`config.mk`:
```
export PLATFORM = asap7
export DESIGN_NAME = update_sequencer_flat
export DESIGN_NICKNAME = d
export VERILOG_FILES = /design/src/rtl/update_sequencer_pkg.sv /design/src/rtl/update_sequencer_if.sv /design/src/rtl/update_sequencer.sv /design/src/flat_wrapper.sv
export SDC_FILE = /design/constraint.sdc
export NUM_CORES = 1
export LEC_CHECK = 0
export ABC_AREA = 1
export BUFFER_PORTS_ARGS = -buffer_cell BUFx4_ASAP7_75t_R
export CAP_MARGIN = 20
export CORE_MARGIN = 1
export CORE_UTILIZATION = 40
export CORNER = BC
export DETAILED_ROUTE_END_ITERATION = 12
export PLACE_DENSITY = 0.62
export SLEW_MARGIN = 30
export SYNTH_ARGS = -nofsm -noshare
export SYNTH_HDL_FRONTEND = slang
export SYNTH_SLANG_ARGS = --single-unit
```
`constraint.sdc`:
```
# times in ps, capacitances in fF
create_clock -name clk -period 610 [get_ports clk]
set_input_delay 122 -clock clk [delete_from_list [all_inputs] [get_ports clk]]
set_output_delay 122 -clock clk [all_outputs]
set_load 0.5 [all_outputs]
```
`src/rtl/update_sequencer_pkg.sv`:
```
// Shared definitions for the update sequencer and the status engine beside it:
// widths, state encoding, entry status codes and the segment address helper.
package update_sequencer_pkg;

  localparam int KWID    = 104;
  localparam int IDWID   = 8;
  localparam int MASKWID = KWID / 8;
  localparam int DATA    = 2 + IDWID + MASKWID;
  localparam int NSEG    = 8;
  localparam int ADDRWID = 16;
  localparam int TMO     = 4;
  localparam int SEGW    = $clog2(NSEG);

  typedef enum logic [2:0] {
    S_IDLE = 3'd0,
    S_RD   = 3'd1,
    S_CAP  = 3'd2,
    S_STAT = 3'd3,
    S_WR   = 3'd4,
    S_DONE = 3'd5
  } state_t;

  // Top two bits of every RAM word.
  typedef enum logic [1:0] {
    ST_EMPTY  = 2'b00,
    ST_NEW    = 2'b01,
    ST_SHARED = 2'b11
  } status_t;

  // RAM address of one key segment: segment index above the 13 key bits.
  function automatic logic [ADDRWID-1:0] seg_addr(input logic [SEGW-1:0] seg,
                                                  input logic [KWID-1:0] key);
    logic [MASKWID-1:0] kseg;
    kseg = key[seg*MASKWID +: MASKWID];
    return ADDRWID'({seg, kseg});
  endfunction

endpackage

```
`src/rtl/update_sequencer_if.sv`:
```
// RAM and status-engine signals of the update sequencer; master is the
// sequencer side, slave the RAM/status-engine side.
interface update_sequencer_if;
  import update_sequencer_pkg::*;

  // RAM: o_RAM_Rd is a one-cycle strobe, i_RAM_RData is valid the cycle after
  // it; o_RAM_We is a one-cycle strobe with o_RAM_WData valid in that cycle.
  // Engine: o_Status_En stays high until i_Done is seen (or timeout), and
  // i_SETID_MOD is only meaningful in the cycle i_Done=1.
  logic [ADDRWID-1:0] o_RAM_Addr;
  logic               o_RAM_Rd;
  logic [DATA-1:0]    i_RAM_RData;
  logic               o_RAM_We;
  logic [DATA-1:0]    o_RAM_WData;
  logic               o_Status_En;
  logic [IDWID-1:0]   o_SET_ID;
  logic [MASKWID-1:0] o_Mask_Data;
  logic [DATA-1:0]    o_RAM_Data;
  logic [DATA-1:0]    i_SETID_MOD;
  logic               i_Done;

  modport master (
    output o_RAM_Addr, o_RAM_Rd, o_RAM_We, o_RAM_WData,
    output o_Status_En, o_SET_ID, o_Mask_Data, o_RAM_Data,
    input  i_RAM_RData, i_SETID_MOD, i_Done
  );

  modport slave (
    input  o_RAM_Addr, o_RAM_Rd, o_RAM_We, o_RAM_WData,
    input  o_Status_En, o_SET_ID, o_Mask_Data, o_RAM_Data,
    output i_RAM_RData, i_SETID_MOD, i_Done
  );

endinterface

```
`src/rtl/update_sequencer.sv`:
```
// Walks the eight key segments of a rule: read the RAM word, hand it to the
// status engine, write back the modified word, counting shared entries.
module update_sequencer #(
  parameter int KWID    = update_sequencer_pkg::KWID,
  parameter int IDWID   = update_sequencer_pkg::IDWID,
  parameter int MASKWID = update_sequencer_pkg::MASKWID,
  parameter int DATA    = update_sequencer_pkg::DATA,
  parameter int NSEG    = update_sequencer_pkg::NSEG,
  parameter int ADDRWID = update_sequencer_pkg::ADDRWID,
  parameter int TMO     = update_sequencer_pkg::TMO
) (
  input  logic                         clk,
  input  logic                         rst,
  input  logic                         i_Start,
  input  logic [KWID-1:0]              i_Key,
  input  logic [IDWID-1:0]             i_SET_ID,
  input  logic [MASKWID-1:0]           i_Mask,
  output logic                         o_Busy,
  output logic                         o_Done,
  output logic                         o_Error,
  output logic [3:0]                   o_Occupied,
  output update_sequencer_pkg::state_t o_State,
  update_sequencer_if.master           bus
);
  import update_sequencer_pkg::state_t, update_sequencer_pkg::status_t;
  import update_sequencer_pkg::S_IDLE, update_sequencer_pkg::S_RD;
  import update_sequencer_pkg::S_CAP, update_sequencer_pkg::S_STAT;
  import update_sequencer_pkg::S_WR, update_sequencer_pkg::S_DONE;
  import update_sequencer_pkg::ST_SHARED;

  localparam int SEGW = $clog2(NSEG);
  localparam int TMOW = $clog2(TMO + 1);
  localparam logic [SEGW-1:0] SEG_LAST = SEGW'(NSEG - 1);
  localparam logic [TMOW-1:0] TMO_LAST = TMOW'(TMO - 1);

  state_t             state, nstate;
  logic [KWID-1:0]    key_q;
  logic [IDWID-1:0]   id_q;
  logic [MASKWID-1:0] mask_q;
  logic [SEGW-1:0]    seg_q;
  logic [TMOW-1:0]    tmo_q;
  logic [DATA-1:0]    hold_q;
  logic [DATA-1:0]    mod_q;
  logic [3:0]         occ_q;
  logic               err_q;
  logic [MASKWID-1:0] key_seg;
  logic               tmo_hit;

  assign key_seg = key_q[seg_q*MASKWID +: MASKWID];
  assign tmo_hit = (tmo_q == TMO_LAST);

  always_ff @(posedge clk or posedge rst) begin
    if (rst) begin
      state  <= S_IDLE;
      key_q  <= '0;
      id_q   <= '0;
      mask_q <= '0;
      seg_q  <= '0;
      tmo_q  <= '0;
      hold_q <= '0;
      mod_q  <= '0;
      occ_q  <= '0;
      err_q  <= 1'b0;
    end else begin
      state <= nstate;
      case (state)
        S_IDLE: begin
          if (i_Start) begin
            key_q  <= i_Key;
            id_q   <= i_SET_ID;
            mask_q <= i_Mask;
            seg_q  <= '0;
            tmo_q  <= '0;
            occ_q  <= '0;
            err_q  <= 1'b0;
          end
        end
        S_CAP: begin
          hold_q <= bus.i_RAM_RData;
          tmo_q  <= '0;
        end
        S_STAT: begin
          // i_Done wins over a timeout landing in the same cycle.
          if (bus.i_Done) begin
            mod_q <= bus.i_SETID_MOD;
          end else if (tmo_hit) begin
            err_q <= 1'b1;
          end else begin
            tmo_q <= tmo_q + 1'b1;
          end
        end
        S_WR: begin
          if (status_t'(mod_q[DATA-1 -: 2]) == ST_SHARED) begin
            occ_q <= occ_q + 4'd1;
          end
          seg_q <= seg_q + 1'b1;
        end
        default: ;
      endcase
    end
  end

  always_comb begin
    nstate          = state;
    o_Busy          = 1'b1;
    o_Done          = 1'b0;
    bus.o_RAM_Rd    = 1'b0;
    bus.o_RAM_We    = 1'b0;
    bus.o_Status_En = 1'b0;
    bus.o_SET_ID    = '0;
    bus.o_Mask_Data = '0;
    bus.o_RAM_Addr  = ADDRWID'({seg_q, key_seg});
    case (state)
      S_IDLE: begin
        o_Busy         = 1'b0;
        bus.o_RAM_Addr = '0;
        if (i_Start) nstate = S_RD;
      end
      S_RD: begin
        bus.o_RAM_Rd = 1'b1;
        nstate       = S_CAP;
      end
      S_CAP: begin
        nstate = S_STAT;
      end
      S_STAT: begin
        bus.o_Status_En = 1'b1;
        bus.o_SET_ID    = id_q;
        bus.o_Mask_Data = mask_q;
        if (bus.i_Done)   nstate = S_WR;
        else if (tmo_hit) nstate = S_DONE;
      end
      S_WR: begin
        bus.o_RAM_We = 1'b1;
        nstate       = (seg_q == SEG_LAST) ? S_DONE : S_RD;
      end
      S_DONE: begin
        o_Done         = 1'b1;
        bus.o_RAM_Addr = '0;
        nstate         = S_IDLE;
      end
      default: begin
        bus.o_RAM_Addr = '0;
        nstate         = S_IDLE;
      end
    endcase
  end

  assign bus.o_RAM_WData = mod_q;
  assign bus.o_RAM_Data  = hold_q;
  assign o_Occupied      = occ_q;
  assign o_Error         = err_q;
  assign o_State         = state;

  rd_we_exclusive: assert property (@(posedge clk) disable iff (rst)
    !(bus.o_RAM_Rd && bus.o_RAM_We));

endmodule

```
`src/flat_wrapper.sv`:
```
// flat-port wrapper written by rule: the top's interface ports become plain ports
module update_sequencer_flat import update_sequencer_pkg::state_t, update_sequencer_pkg::status_t; import update_sequencer_pkg::S_IDLE, update_sequencer_pkg::S_RD; import update_sequencer_pkg::S_CAP, update_sequencer_pkg::S_STAT; import update_sequencer_pkg::S_WR, update_sequencer_pkg::S_DONE; import update_sequencer_pkg::ST_SHARED;
#(
  parameter int KWID    = update_sequencer_pkg::KWID,
  parameter int IDWID   = update_sequencer_pkg::IDWID,
  parameter int MASKWID = update_sequencer_pkg::MASKWID,
  parameter int DATA    = update_sequencer_pkg::DATA,
  parameter int NSEG    = update_sequencer_pkg::NSEG,
  parameter int ADDRWID = update_sequencer_pkg::ADDRWID,
  parameter int TMO     = update_sequencer_pkg::TMO
)
  (clk, rst, i_Start, i_Key, i_SET_ID, i_Mask, o_Busy, o_Done, o_Error, o_Occupied, o_State, bus_o_RAM_Addr, bus_o_RAM_Rd, bus_o_RAM_We, bus_o_RAM_WData, bus_o_Status_En, bus_o_SET_ID, bus_o_Mask_Data, bus_o_RAM_Data, bus_i_RAM_RData, bus_i_SETID_MOD, bus_i_Done);
  update_sequencer_if bus_i ();
  input  logic clk;
  input  logic rst;
  input  logic i_Start;
  input  logic [KWID-1:0] i_Key;
  input  logic [IDWID-1:0] i_SET_ID;
  input  logic [MASKWID-1:0] i_Mask;
  output logic o_Busy;
  output logic o_Done;
  output logic o_Error;
  output logic [3:0] o_Occupied;
  output update_sequencer_pkg::state_t o_State;
  output wire logic [$bits(bus_i.o_RAM_Addr)-1:0] bus_o_RAM_Addr;
  output wire logic [$bits(bus_i.o_RAM_Rd)-1:0] bus_o_RAM_Rd;
  output wire logic [$bits(bus_i.o_RAM_We)-1:0] bus_o_RAM_We;
  output wire logic [$bits(bus_i.o_RAM_WData)-1:0] bus_o_RAM_WData;
  output wire logic [$bits(bus_i.o_Status_En)-1:0] bus_o_Status_En;
  output wire logic [$bits(bus_i.o_SET_ID)-1:0] bus_o_SET_ID;
  output wire logic [$bits(bus_i.o_Mask_Data)-1:0] bus_o_Mask_Data;
  output wire logic [$bits(bus_i.o_RAM_Data)-1:0] bus_o_RAM_Data;
  input wire logic [$bits(bus_i.i_RAM_RData)-1:0] bus_i_RAM_RData;
  input wire logic [$bits(bus_i.i_SETID_MOD)-1:0] bus_i_SETID_MOD;
  input wire logic [$bits(bus_i.i_Done)-1:0] bus_i_Done;
  assign bus_o_RAM_Addr = bus_i.o_RAM_Addr;
  assign bus_o_RAM_Rd = bus_i.o_RAM_Rd;
  assign bus_o_RAM_We = bus_i.o_RAM_We;
  assign bus_o_RAM_WData = bus_i.o_RAM_WData;
  assign bus_o_Status_En = bus_i.o_Status_En;
  assign bus_o_SET_ID = bus_i.o_SET_ID;
  assign bus_o_Mask_Data = bus_i.o_Mask_Data;
  assign bus_o_RAM_Data = bus_i.o_RAM_Data;
  assign bus_i.i_RAM_RData = bus_i_RAM_RData;
  assign bus_i.i_SETID_MOD = bus_i_SETID_MOD;
  assign bus_i.i_Done = bus_i_Done;
  update_sequencer #(.KWID(KWID), .IDWID(IDWID), .MASKWID(MASKWID), .DATA(DATA), .NSEG(NSEG), .ADDRWID(ADDRWID), .TMO(TMO)) u_core (.clk(clk), .rst(rst), .i_Start(i_Start), .i_Key(i_Key), .i_SET_ID(i_SET_ID), .i_Mask(i_Mask), .o_Busy(o_Busy), .o_Done(o_Done), .o_Error(o_Error), .o_Occupied(o_Occupied), .o_State(o_State), .bus(bus_i));
endmodule
```
==> impl_metrics.ini, run 1 <==
[cells_and_area]
diodes = 0
finish.utilization_pct = 52.8
fillerInstances = 1815
layout_commonest_cell = BUFx4_ASAP7_75t_R
layout-drive-gt1-share_pct = 26.9
finish.net_count = 1555
area_delta_synth_final_pct = 30.6
fin_cells = 1529
layout.cells.most_common_list = BUFx4_ASAP7_75t_R (271), AO21x1_ASAP7_75t_R (217), NOR2x1_ASAP7_75t_R (206), DFFASRHQNx1_ASAP7_75t_R (185), TIEHIx1_ASAP7_75t_R (185)

[power_and_ir_drop]
power_per_cell_area_mw_per_mm2 = 15000
total_power_w = 0.00268
p_leak_nw = 86.3
max-vdd-ir-drop_v = 0.00397

[logic_synthesis]
number_of_warnings_reported_in_the_yosys_synthesis_log = 1
synth.area.top_cells = DFFASRHQNx1_ASAP7_75t_R (51%), AO21x1_ASAP7_75t_R (14%), NOR2x1_ASAP7_75t_R (13%)
synth_top_area_cell = DFFASRHQNx1_ASAP7_75t_R
synth.yosys.seq_area_share_pct = 51.2
postSynthCellCount = 956
synthSimpleGateAreaFrac_pct = 22.5
synth_comb_area_leader = simple AND/OR/NAND/NOR gates
yosysTopAreaCellShare_pct = 51.2
fraction_of_the_mapped_netlist_area_in_compound_gates_pct = 18.9
register_bit_total_from_synthesis = 185
synth_fa_ha_area_share_pct = 0
yosys.area_share.xor_xnor_pct = 0.468
post_synth.cell_area_avg_um2 = 0.143
synth_area_um2 = 137
synth.lib_cells_used.distinct = 30

[sta]
min_period_ps = 421
grt_setup_unrepaired = no
report.final.slew_viol_count = 0
slew-limit-headroom_pct = 48.4
finalHoldViolCount = 0
fin_crit_sh_pct = 69.1
final.setup.tns_ps = 0
worst-slew-pin-transition_ps = 165
setup-violations-final = 0
worst_clock_skew_ps = 5.79
timing.fmax_ghz = 2.37

[detailed_routing]
post_drt_wl_per_cell_um = 2.12
route.detailed.drc = 0
via_per_inst = 6.40
final_antenna_net_count = 0
detailedRoute.firstIterationViolations = 299
detailroute.via_count = 9788
detail_route.first_pass.iterations = 3
route.final.wire_length_um = 3250

[worst_setup_path]
critical_path.endpoint_type = flop
arrival_worst_endpoint_ps = 470
worst_r2r_endpoint = u_core.key_q[30]
crit_path_start_kind = flop
setup.worst_path.class = reg2reg
worst-endpoint-required_ps = 659
critPathMaxFanout = 48
crit_start = u_core.o_State[2]
reg2reg_from = u_core.o_State[2]
timing.reg2reg.setup_slack_ps = 189
ff2ff_path_depth = 8
setup.worst_path.end = u_core.key_q[30]

[die]
io_pins = 271
die_area_um2 = 420
floorplan.initialDensity_pct = 40.4
rows = 68
core_area_um2 = 339
dieWidth_um = 20.5
fp.dieH_um = 20.5

[global_route]
vias_in_the_first_global_route = 9220
globalRoute.totalOverflow = 0
grt_first_pass_wirelength_um = 4930
grt_max_degree = 91
grt_usage_pct = 9.49

[placement]
gp_congestion = 0.567
place.port_buffers = 270
hpwl_um = 2390
place_inst = 1495

[clocking]
cts.repair.resized = 0
clk_root_buffer_cell = BUFx4_ASAP7_75t_R
cts_num_sinks = 185
cts_hold_buffers = 0
source_to_sink_clock_delay_at_the_later_pin_of_the_worst_skew_pair_ps = 66
max-clock-path-buffers = 2
numCtsBuffers = 17
clock_tree_from_tritoncts = done
clkTransAtPathRegs_ps = 17
post-cts-setup-buffer-count = 0
h-tree-depth = 4

[hold_path]
hold_path_class = reg2reg

[flow_run]
max-cap-violations = 0

[status]
run_status = complete, no violations
## worst max-delay path, stage by stage (launching register included)
cell and delay (ps):
DFFASRHQNx1_ASAP7_75t_R 74, NAND2x2_ASAP7_75t_R 32, NOR2x2_ASAP7_75t_R 40, NAND2x2_ASAP7_75t_R 59
INVx4_ASAP7_75t_R 44, BUFx16f_ASAP7_75t_R 38, BUFx3_ASAP7_75t_R 38, NOR2x1_ASAP7_75t_R 11
AO21x1_ASAP7_75t_R 13
## cell type report
| cell class | instances | area, µm² | share of cell area, % |
|---|---|---|---|
| clock buffers | 17 | 3.37 | 1.88 |
| clock inverters | 15 | 2.07 | 1.16 |
| inverters | 95 | 4.30 | 2.40 |
| multi-input cells | 613 | 57.3 | 32.0 |
| flip-flops and latches | 185 | 70.1 | 39.2 |
| well taps | 136 | 3.97 | 2.22 |
| tie cells | 185 | 8.09 | 4.52 |
| repair buffers | 283 | 29.7 | 16.6 |
## metrics by stage
step	instance area (µm²)	setup slack (ps)	hold slack, ps
finish	179	189	41.1
global route	179	175	42.4
CTS	178	174	41.5
detailed placement	173	200	41.2
global placement	172	208	41.2
floorplan	145	139	38.1
## state kept, by name, summed over array words and instances (netlist names)
| name | flops |
|---|---|
| u_core.o_Occupied | 4 |
| u_core.bus.o_RAM_WData | 23 |
| u_core.o_Error | 1 |
| u_core.mask_q | 13 |
| u_core.bus.o_RAM_Data | 23 |
| u_core.id_q | 8 |
| u_core.key_q | 104 |
| u_core.tmo_q | 3 |
| u_core.seg_q | 3 |
| u_core.o_State | 3 |
## power by group
group          total, W  switching (W)  internal [W]
combinational   0.00137       0.000645      0.000729
sequential     0.000936       0.000170      0.000766
clock          0.000366       0.000194      0.000172
## Yosys cell counts
cell	n
AND2x2_ASAP7_75t_R	30
AND2x4_ASAP7_75t_R	1
AND3x1_ASAP7_75t_R	30
AO21x1_ASAP7_75t_R	217
AO21x2_ASAP7_75t_R	10
AO22x1_ASAP7_75t_R	2
AOI21x1_ASAP7_75t_R	4
BUFx2_ASAP7_75t_R	37
BUFx3_ASAP7_75t_R	18
BUFx4f_ASAP7_75t_R	2
BUFx6f_ASAP7_75t_R	5
DFFASRHQNx1_ASAP7_75t_R	185
INVx1_ASAP7_75t_R	90
INVx2_ASAP7_75t_R	3
INVx3_ASAP7_75t_R	1
INVx4_ASAP7_75t_R	1
NAND2x1_ASAP7_75t_R	56
NAND2x2_ASAP7_75t_R	3
NAND3x1_ASAP7_75t_R	4
NAND3x2_ASAP7_75t_R	1
NOR2x1_ASAP7_75t_R	206
NOR2x2_ASAP7_75t_R	3
NOR3x1_ASAP7_75t_R	4
OA211x2_ASAP7_75t_R	1
OA21x2_ASAP7_75t_R	1
OAI21x1_ASAP7_75t_R	10
OAI22x1_ASAP7_75t_R	26
TIEHIx1_ASAP7_75t_R	1
XNOR2x2_ASAP7_75t_R	1
XOR2x2_ASAP7_75t_R	3
## cell families (layout without fill, tap and decap cells)
kind of cell    count (synthesis)  after routing
other cells                     1            185
simple gates                  338            338
xor+xnor                        4              4
compound gates                271            271
flops                         185            185
buf+inv                       157            410
## routing by layer
| metal | vias up | GRT usage, % | share of wire [%] | routed length (µm) |
|---|---|---|---|---|
| M1 | 3722 | - | - | - |
| M2 | 5342 | 20.5 | 36 | 1170 |
| M3 | 580 | 17.2 | 44 | 1440 |
| M5 | 0 | 3.30 | 5.3 | 172 |
| M7 | - | 0 | 0 | 0 |
| M6 | 0 | 0 | 0 | 0 |
| M4 | 144 | 6.18 | 14 | 459 |
## worst min-delay path by stage
stage / from / end / slack (ps) / cells after the start
6_report: u_core.o_Error / u_core.o_Error / 41 / 1
4_1_cts: u_core.o_Error / u_core.o_Error / 42 / 1
3_5_place_dp: u_core.o_Error / u_core.o_Error / 41 / 1
3_3_place_gp: u_core.o_Error / u_core.o_Error / 41 / 1
2_1_floorplan: u_core.o_Error / u_core.o_Error / 38 / 1
5_1_grt: u_core.o_Error / u_core.o_Error / 42 / 1
Note: power is estimated with default switching activity, not from simulation.
==> run 2: changes to the inputs <==
--- a/config.mk
+++ b/config.mk
@@ -12,7 +12,7 @@
 export CORE_UTILIZATION = 40
 export CORNER = BC
 export DETAILED_ROUTE_END_ITERATION = 12
-export PLACE_DENSITY = 0.62
+export PLACE_DENSITY = 0.64
 export SLEW_MARGIN = 30
 export SYNTH_ARGS = -nofsm -noshare
 export SYNTH_HDL_FRONTEND = slang
==> constraint.sdc (replaced) <==
# times in ps, capacitances in fF
create_clock -name clk -period 380 [get_ports clk]
set_input_delay 76 -clock clk [delete_from_list [all_inputs] [get_ports clk]]
set_output_delay 76 -clock clk [all_outputs]
set_load 0.5 [all_outputs]
==> impl_metrics.ini, run 2 (synthesis gave the netlist of run 1 again) <==
[status]
run_status = complete, no violations

[die]
floorplan.initialDensity_pct = 40.4
io_pins = 271
fp.dieH_um = 20.5
die_area_um2 = 420
core_area_um2 = 339
dieWidth_um = 20.5
rows = 68

[worst_setup_path]
critPathMaxFanout = 13
worst_r2r_endpoint = u_core.mask_q[8]
arrival_worst_endpoint_ps = 291
crit_path_start_kind = flop
reg2reg_from = u_core.o_State[2]
setup.worst_path.class = reg2out
critical_path.endpoint_type = primary output
ff2ff_path_depth = 7
worst-endpoint-required_ps = 304
timing.reg2reg.setup_slack_ps = 99

[global_route]
globalRoute.totalOverflow = 0
grt_usage_pct = 9.67
grt_max_degree = 83
grt_first_pass_wirelength_um = 5030
vias_in_the_first_global_route = 9267

[flow_run]
max-cap-violations = 0

[placement]
place.port_buffers = 270
place_inst = 1502
hpwl_um = 2430
postPlaceCellArea_um2 = 173
gp_congestion = 0.575

[cells_and_area]
fillerInstances = 1836
largest_register_ffs = 104
multiInputGateArea_um2 = 57.3
finish.utilization_pct = 52.7
layout_commonest_cell = BUFx4_ASAP7_75t_R
seqCellArea_um2 = 70.1
final_area_um2 = 179
layout.cells.most_common_list = BUFx4_ASAP7_75t_R (271), AO21x1_ASAP7_75t_R (217), NOR2x1_ASAP7_75t_R (206), DFFASRHQNx1_ASAP7_75t_R (185), TIEHIx1_ASAP7_75t_R (185)
layout-drive-gt1-share_pct = 27.2
fin_cells = 1535
area_delta_synth_final_pct = 30.5
diodes = 0
finish.net_count = 1561
max_flop_register = u_core.key_q

[detailed_routing]
route.detailed.drc = 0
route.final.wire_length_um = 3310
detailedRoute.firstIterationViolations = 306
detailroute.via_count = 9954
detail_route.first_pass.iterations = 3
post_drt_wl_per_cell_um = 2.16
final_antenna_net_count = 0
via_per_inst = 6.48

[sta]
final.setup.tns_ps = 0
worst_clock_skew_ps = 5.65
grt_setup_unrepaired = no
report.final.slew_viol_count = 0
min_period_ps = 367
finalHoldViolCount = 0
setup-violations-final = 0
slew-limit-headroom_pct = 45.5
timing.fmax_ghz = 2.72
worst-slew-pin-transition_ps = 174
fin_crit_sh_pct = 96.6

[power_and_ir_drop]
power_per_cell_area_mw_per_mm2 = 24300
total_power_w = 0.00435
p_leak_nw = 86.5
max-vdd-ir-drop_v = 0.00708

[clocking]
clk_root_buffer_cell = BUFx4_ASAP7_75t_R
h-tree-depth = 4
numCtsBuffers = 17
post-cts-setup-buffer-count = 0
source_to_sink_clock_delay_at_the_later_pin_of_the_worst_skew_pair_ps = 65
clkTransAtPathRegs_ps = 17
cts_hold_buffers = 0
cts.repair.resized = 0
clock_tree_from_tritoncts = done
max-clock-path-buffers = 2
cts_num_sinks = 185

[hold_path]
hold_path_class = in2reg
hold-path-endpoint = u_core.key_q[101]
timing.hold.worst_path_depth = 2
timing.hold.worst.start = i_Key[101]
==> run 2: cell count changes in the layout (fill, tap and decap cells not counted), sizes merged <==
| cell | before | now |
|---|---|---|
| CKINVDC | 3 | 1 |
| INV | 107 | 105 |
| BUF | 300 | 310 |
==> run 2: where the power goes <==
part	leakage [nW]	internal (W)	switching, W
combinational	60.8	0.00117	0.00107
clock	4.65	0.000320	0.000295
sequential	21.1	0.00123	0.000271
==> run 2: worst max-delay path: stages, from the launching register on <==
cell	delay (ps)
DFFASRHQNx1_ASAP7_75t_R	68
NAND2x2_ASAP7_75t_R	27
NOR2x2_ASAP7_75t_R	22
INVx2_ASAP7_75t_R	16
AND2x4_ASAP7_75t_R	18
NOR2x2_ASAP7_75t_R	23
NAND2x1_ASAP7_75t_R	19
NAND2x1_ASAP7_75t_R	7
BUFx4_ASAP7_75t_R	18
==> run 2: worst max path at each step <==
stage / cells after the start / to / start
3_5_place_dp: 7 / bus_o_RAM_Addr[7] / u_core.o_State[0]
6_report: 8 / bus_o_RAM_Addr[1] / u_core.o_State[0]
5_1_grt: 8 / bus_o_RAM_Addr[10] / u_core.o_State[0]
3_3_place_gp: 7 / bus_o_RAM_Addr[3] / u_core.o_State[0]
2_1_floorplan: 1 / u_core.bus.o_RAM_Data[0] / rst
4_1_cts: 7 / bus_o_RAM_Addr[7] / u_core.o_State[0]
==> run 2: per-stage QoR <==
stage / worst slack (ps) / hold slack (ps)
after floorplan: 134 / 38.1
after global placement: 78.8 / 39.8
after detailed placement: 74.3 / 40.1
after CTS: 4.40 / 25.5
after global routing: 0.227 / 23.0
final: 13.0 / 26.9
==> run 2: cell type report <==
class	count	area share, %
clock inverter	11	0.677
sequential	185	39.2
tie	185	4.52
clock buffer	21	2.31
timing repair buffer	289	16.6
inverter	95	2.41
tap	136	2.22
multi-input combinational	613	32.0
==> run 2: routing by layer <==
metal	share of wire (%)	global-route usage (%)	up-vias	routed length [µm]
M1	-	-	3734	-
M2	37	22.0	5390	1230
M3	43	17.2	688	1440
M4	14	5.35	142	461
M5	5.5	3.50	0	181
M6	0	0	0	0
M7	0	0	-	0
==> run 3: changes to the inputs <==
--- a/config.mk
+++ b/config.mk
@@ -13,7 +13,7 @@
 export CORNER = BC
 export DETAILED_ROUTE_END_ITERATION = 12
 export PLACE_DENSITY = 0.64
-export SLEW_MARGIN = 30
+export RECOVER_POWER = 50
 export SYNTH_ARGS = -nofsm -noshare
 export SYNTH_HDL_FRONTEND = slang
 export SYNTH_SLANG_ARGS = --single-unit
==> impl_metrics.ini, run 3 (synthesis gave the netlist of run 1 again) <==
[sta]
fin_crit_sh_pct = 95.4
worst-slew-pin-transition_ps = 513
finalHoldViolCount = 0
timing.fmax_ghz = 2.76
final.setup.tns_ps = 0
grt_setup_unrepaired = no
setup-violations-final = 0
report.final.slew_viol_count = 80
min_period_ps = 362
timing.final.ws_setup_ps = 17.6
fin_hold_ws_ps = 27.1
slew-limit-headroom_pct = -60.4
worst_clock_skew_ps = 5.44

[die]
core_area_um2 = 339
dieWidth_um = 20.5
floorplan.initialDensity_pct = 40.4
rows = 68
die_area_um2 = 420
fp.dieH_um = 20.5
io_pins = 271

[detailed_routing]
detailroute.via_count = 9902
m2Wirelength_um = 1220
highest-signal-layer = M5
via_per_inst = 6.45
m3_wirelength_um = 1440
route.detailed.drc = 0
final_antenna_net_count = 0
post_drt_wl_per_cell_um = 2.15
m4_wirelength_um = 462
detail_route.first_pass.iterations = 3
route.final.wire_length_um = 3310
detailedRoute.firstIterationViolations = 314

[placement]
place.port_buffers = 270
hpwl_um = 2430
gp_congestion = 0.575
preCtsSetupSlack_ps = 74.3
postPlaceCellArea_um2 = 173

[global_route]
grt_max_degree = 83
grt_first_pass_wirelength_um = 5030
vias_in_the_first_global_route = 9267
globalRoute.totalOverflow = 0
grt_usage_pct = 9.67

[flow_run]
max-cap-violations = 1

[worst_setup_path]
crit_path_start_kind = flop
worst-endpoint-required_ps = 304
critical_path.endpoint_type = primary output
arrival_worst_endpoint_ps = 286
timing.reg2reg.setup_slack_ps = 84
setup.worst_path.class = reg2out
critPathMaxFanout = 13

[status]
failed_checks = max-capacitance violations, max-slew violations
run_status = finished with violations

[power_and_ir_drop]
p_leak_nw = 86.3
clockPowerShare_pct = 14.1
share_seq_of_total_power_pct = 34.6
power.net_switching_w = 0.00163
power_report.internal_total_w = 0.00272
switching_share_pct = 37.5
power_per_cell_area_mw_per_mm2 = 24300
max-vdd-ir-drop_v = 0.00638
power_frac_comb_pct = 51.3

[clocking]
post-cts-setup-buffer-count = 0
source_to_sink_clock_delay_at_the_later_pin_of_the_worst_skew_pair_ps = 65
cts_hold_buffers = 0
clock_tree_from_tritoncts = done
h-tree-depth = 4
clk_root_buffer_cell = BUFx4_ASAP7_75t_R
max-clock-path-buffers = 2
cts_num_sinks = 185
clkTransAtPathRegs_ps = 17
numCtsBuffers = 17
cts.repair.resized = 0

[cells_and_area]
diodes = 0
layout_commonest_cell = BUFx4_ASAP7_75t_R
largest_register_ffs = 104
seqCellArea_um2 = 70.1
fillerInstances = 1842
finish.net_count = 1561
multiInputGateArea_um2 = 57.2
layout.cells.most_common_list = BUFx4_ASAP7_75t_R (271), AO21x1_ASAP7_75t_R (217), NOR2x1_ASAP7_75t_R (206), DFFASRHQNx1_ASAP7_75t_R (185), TIEHIx1_ASAP7_75t_R (185)
layout-drive-gt1-share_pct = 26.9
max_flop_register = u_core.key_q
area_delta_synth_final_pct = 30.4
final_area_um2 = 179

[hold_path]
hold_path_class = in2reg
run 3: changes by cell type in the layout (fill, tap and decap cells not counted), moves of 2 or more:
cell / delta
BUFx2_ASAP7_75t_R: +5
BUFx3_ASAP7_75t_R: -3
BUFx6f_ASAP7_75t_R: -3
INVx1_ASAP7_75t_R: +2
NAND2x1_ASAP7_75t_R: +2
NAND2x2_ASAP7_75t_R: -2
run 3: final cells by class:
class                      instances  share of cell area (%)
timing repair buffer             289                    16.6
clock inverter                    11                   0.678
tap                              136                    2.22
inverter                          95                    2.38
clock buffer                      21                    2.31
tie                              185                    4.53
multi-input combinational        613                    32.0
sequential                       185                    39.3
run 3: layer usage:
layer,vias to the layer above,track usage [%]
M7,-,0
M2,5317,22.0
M6,0,0
M1,3734,-
M3,712,17.2
M4,139,5.35
M5,0,3.50
run 3: worst max-delay path, cell delays in order, from the launching register on:
cell	delay (ps)
DFFASRHQNx1_ASAP7_75t_R	65
NAND2x2_ASAP7_75t_R	26
NOR2x2_ASAP7_75t_R	21
INVx2_ASAP7_75t_R	16
AND2x4_ASAP7_75t_R	18
NOR2x2_ASAP7_75t_R	23
NAND2x1_ASAP7_75t_R	19
NAND2x1_ASAP7_75t_R	7
BUFx4_ASAP7_75t_R	18
run 3: power by group through the flow:
| stage | Sequential (W) | Combinational, W | Clock [W] |
|---|---|---|---|
| after floorplan | 0.00147 | 0.00172 | 0 |
| after global placement | 0.00152 | 0.00223 | 0 |
| after detailed placement | 0.00152 | 0.00224 | 0 |
| after CTS | 0.00150 | 0.00224 | 0.000623 |
| after global routing | 0.00152 | 0.00233 | 0.000644 |
| final | 0.00150 | 0.00223 | 0.000614 |
run 3: worst paths after layout:
path | start | to | cells past startpoint
max | u_core.o_State[0] | bus_o_RAM_Addr[1] | 8
min | i_Key[101] | u_core.key_q[101] | 2
max reg2reg | u_core.o_State[2] | u_core.mask_q[8] | 7
min reg2reg | u_core.o_Error | u_core.o_Error | 1
max in group asynchronous | rst | u_core.key_q[57] | 3
min in group asynchronous | rst | u_core.bus.o_RAM_Data[9] | 2
run 3: per-stage QoR:
stage	total power [W]	instances	utilization (%)
2_1_floorplan	0.00320	1140	-
3_3_place_gp	0.00374	1502	51.1
3_5_place_dp	0.00375	1502	51.1
4_1_cts	0.00437	1534	52.7
5_1_grt	0.00450	1535	52.7
6_report	0.00434	1535	52.7
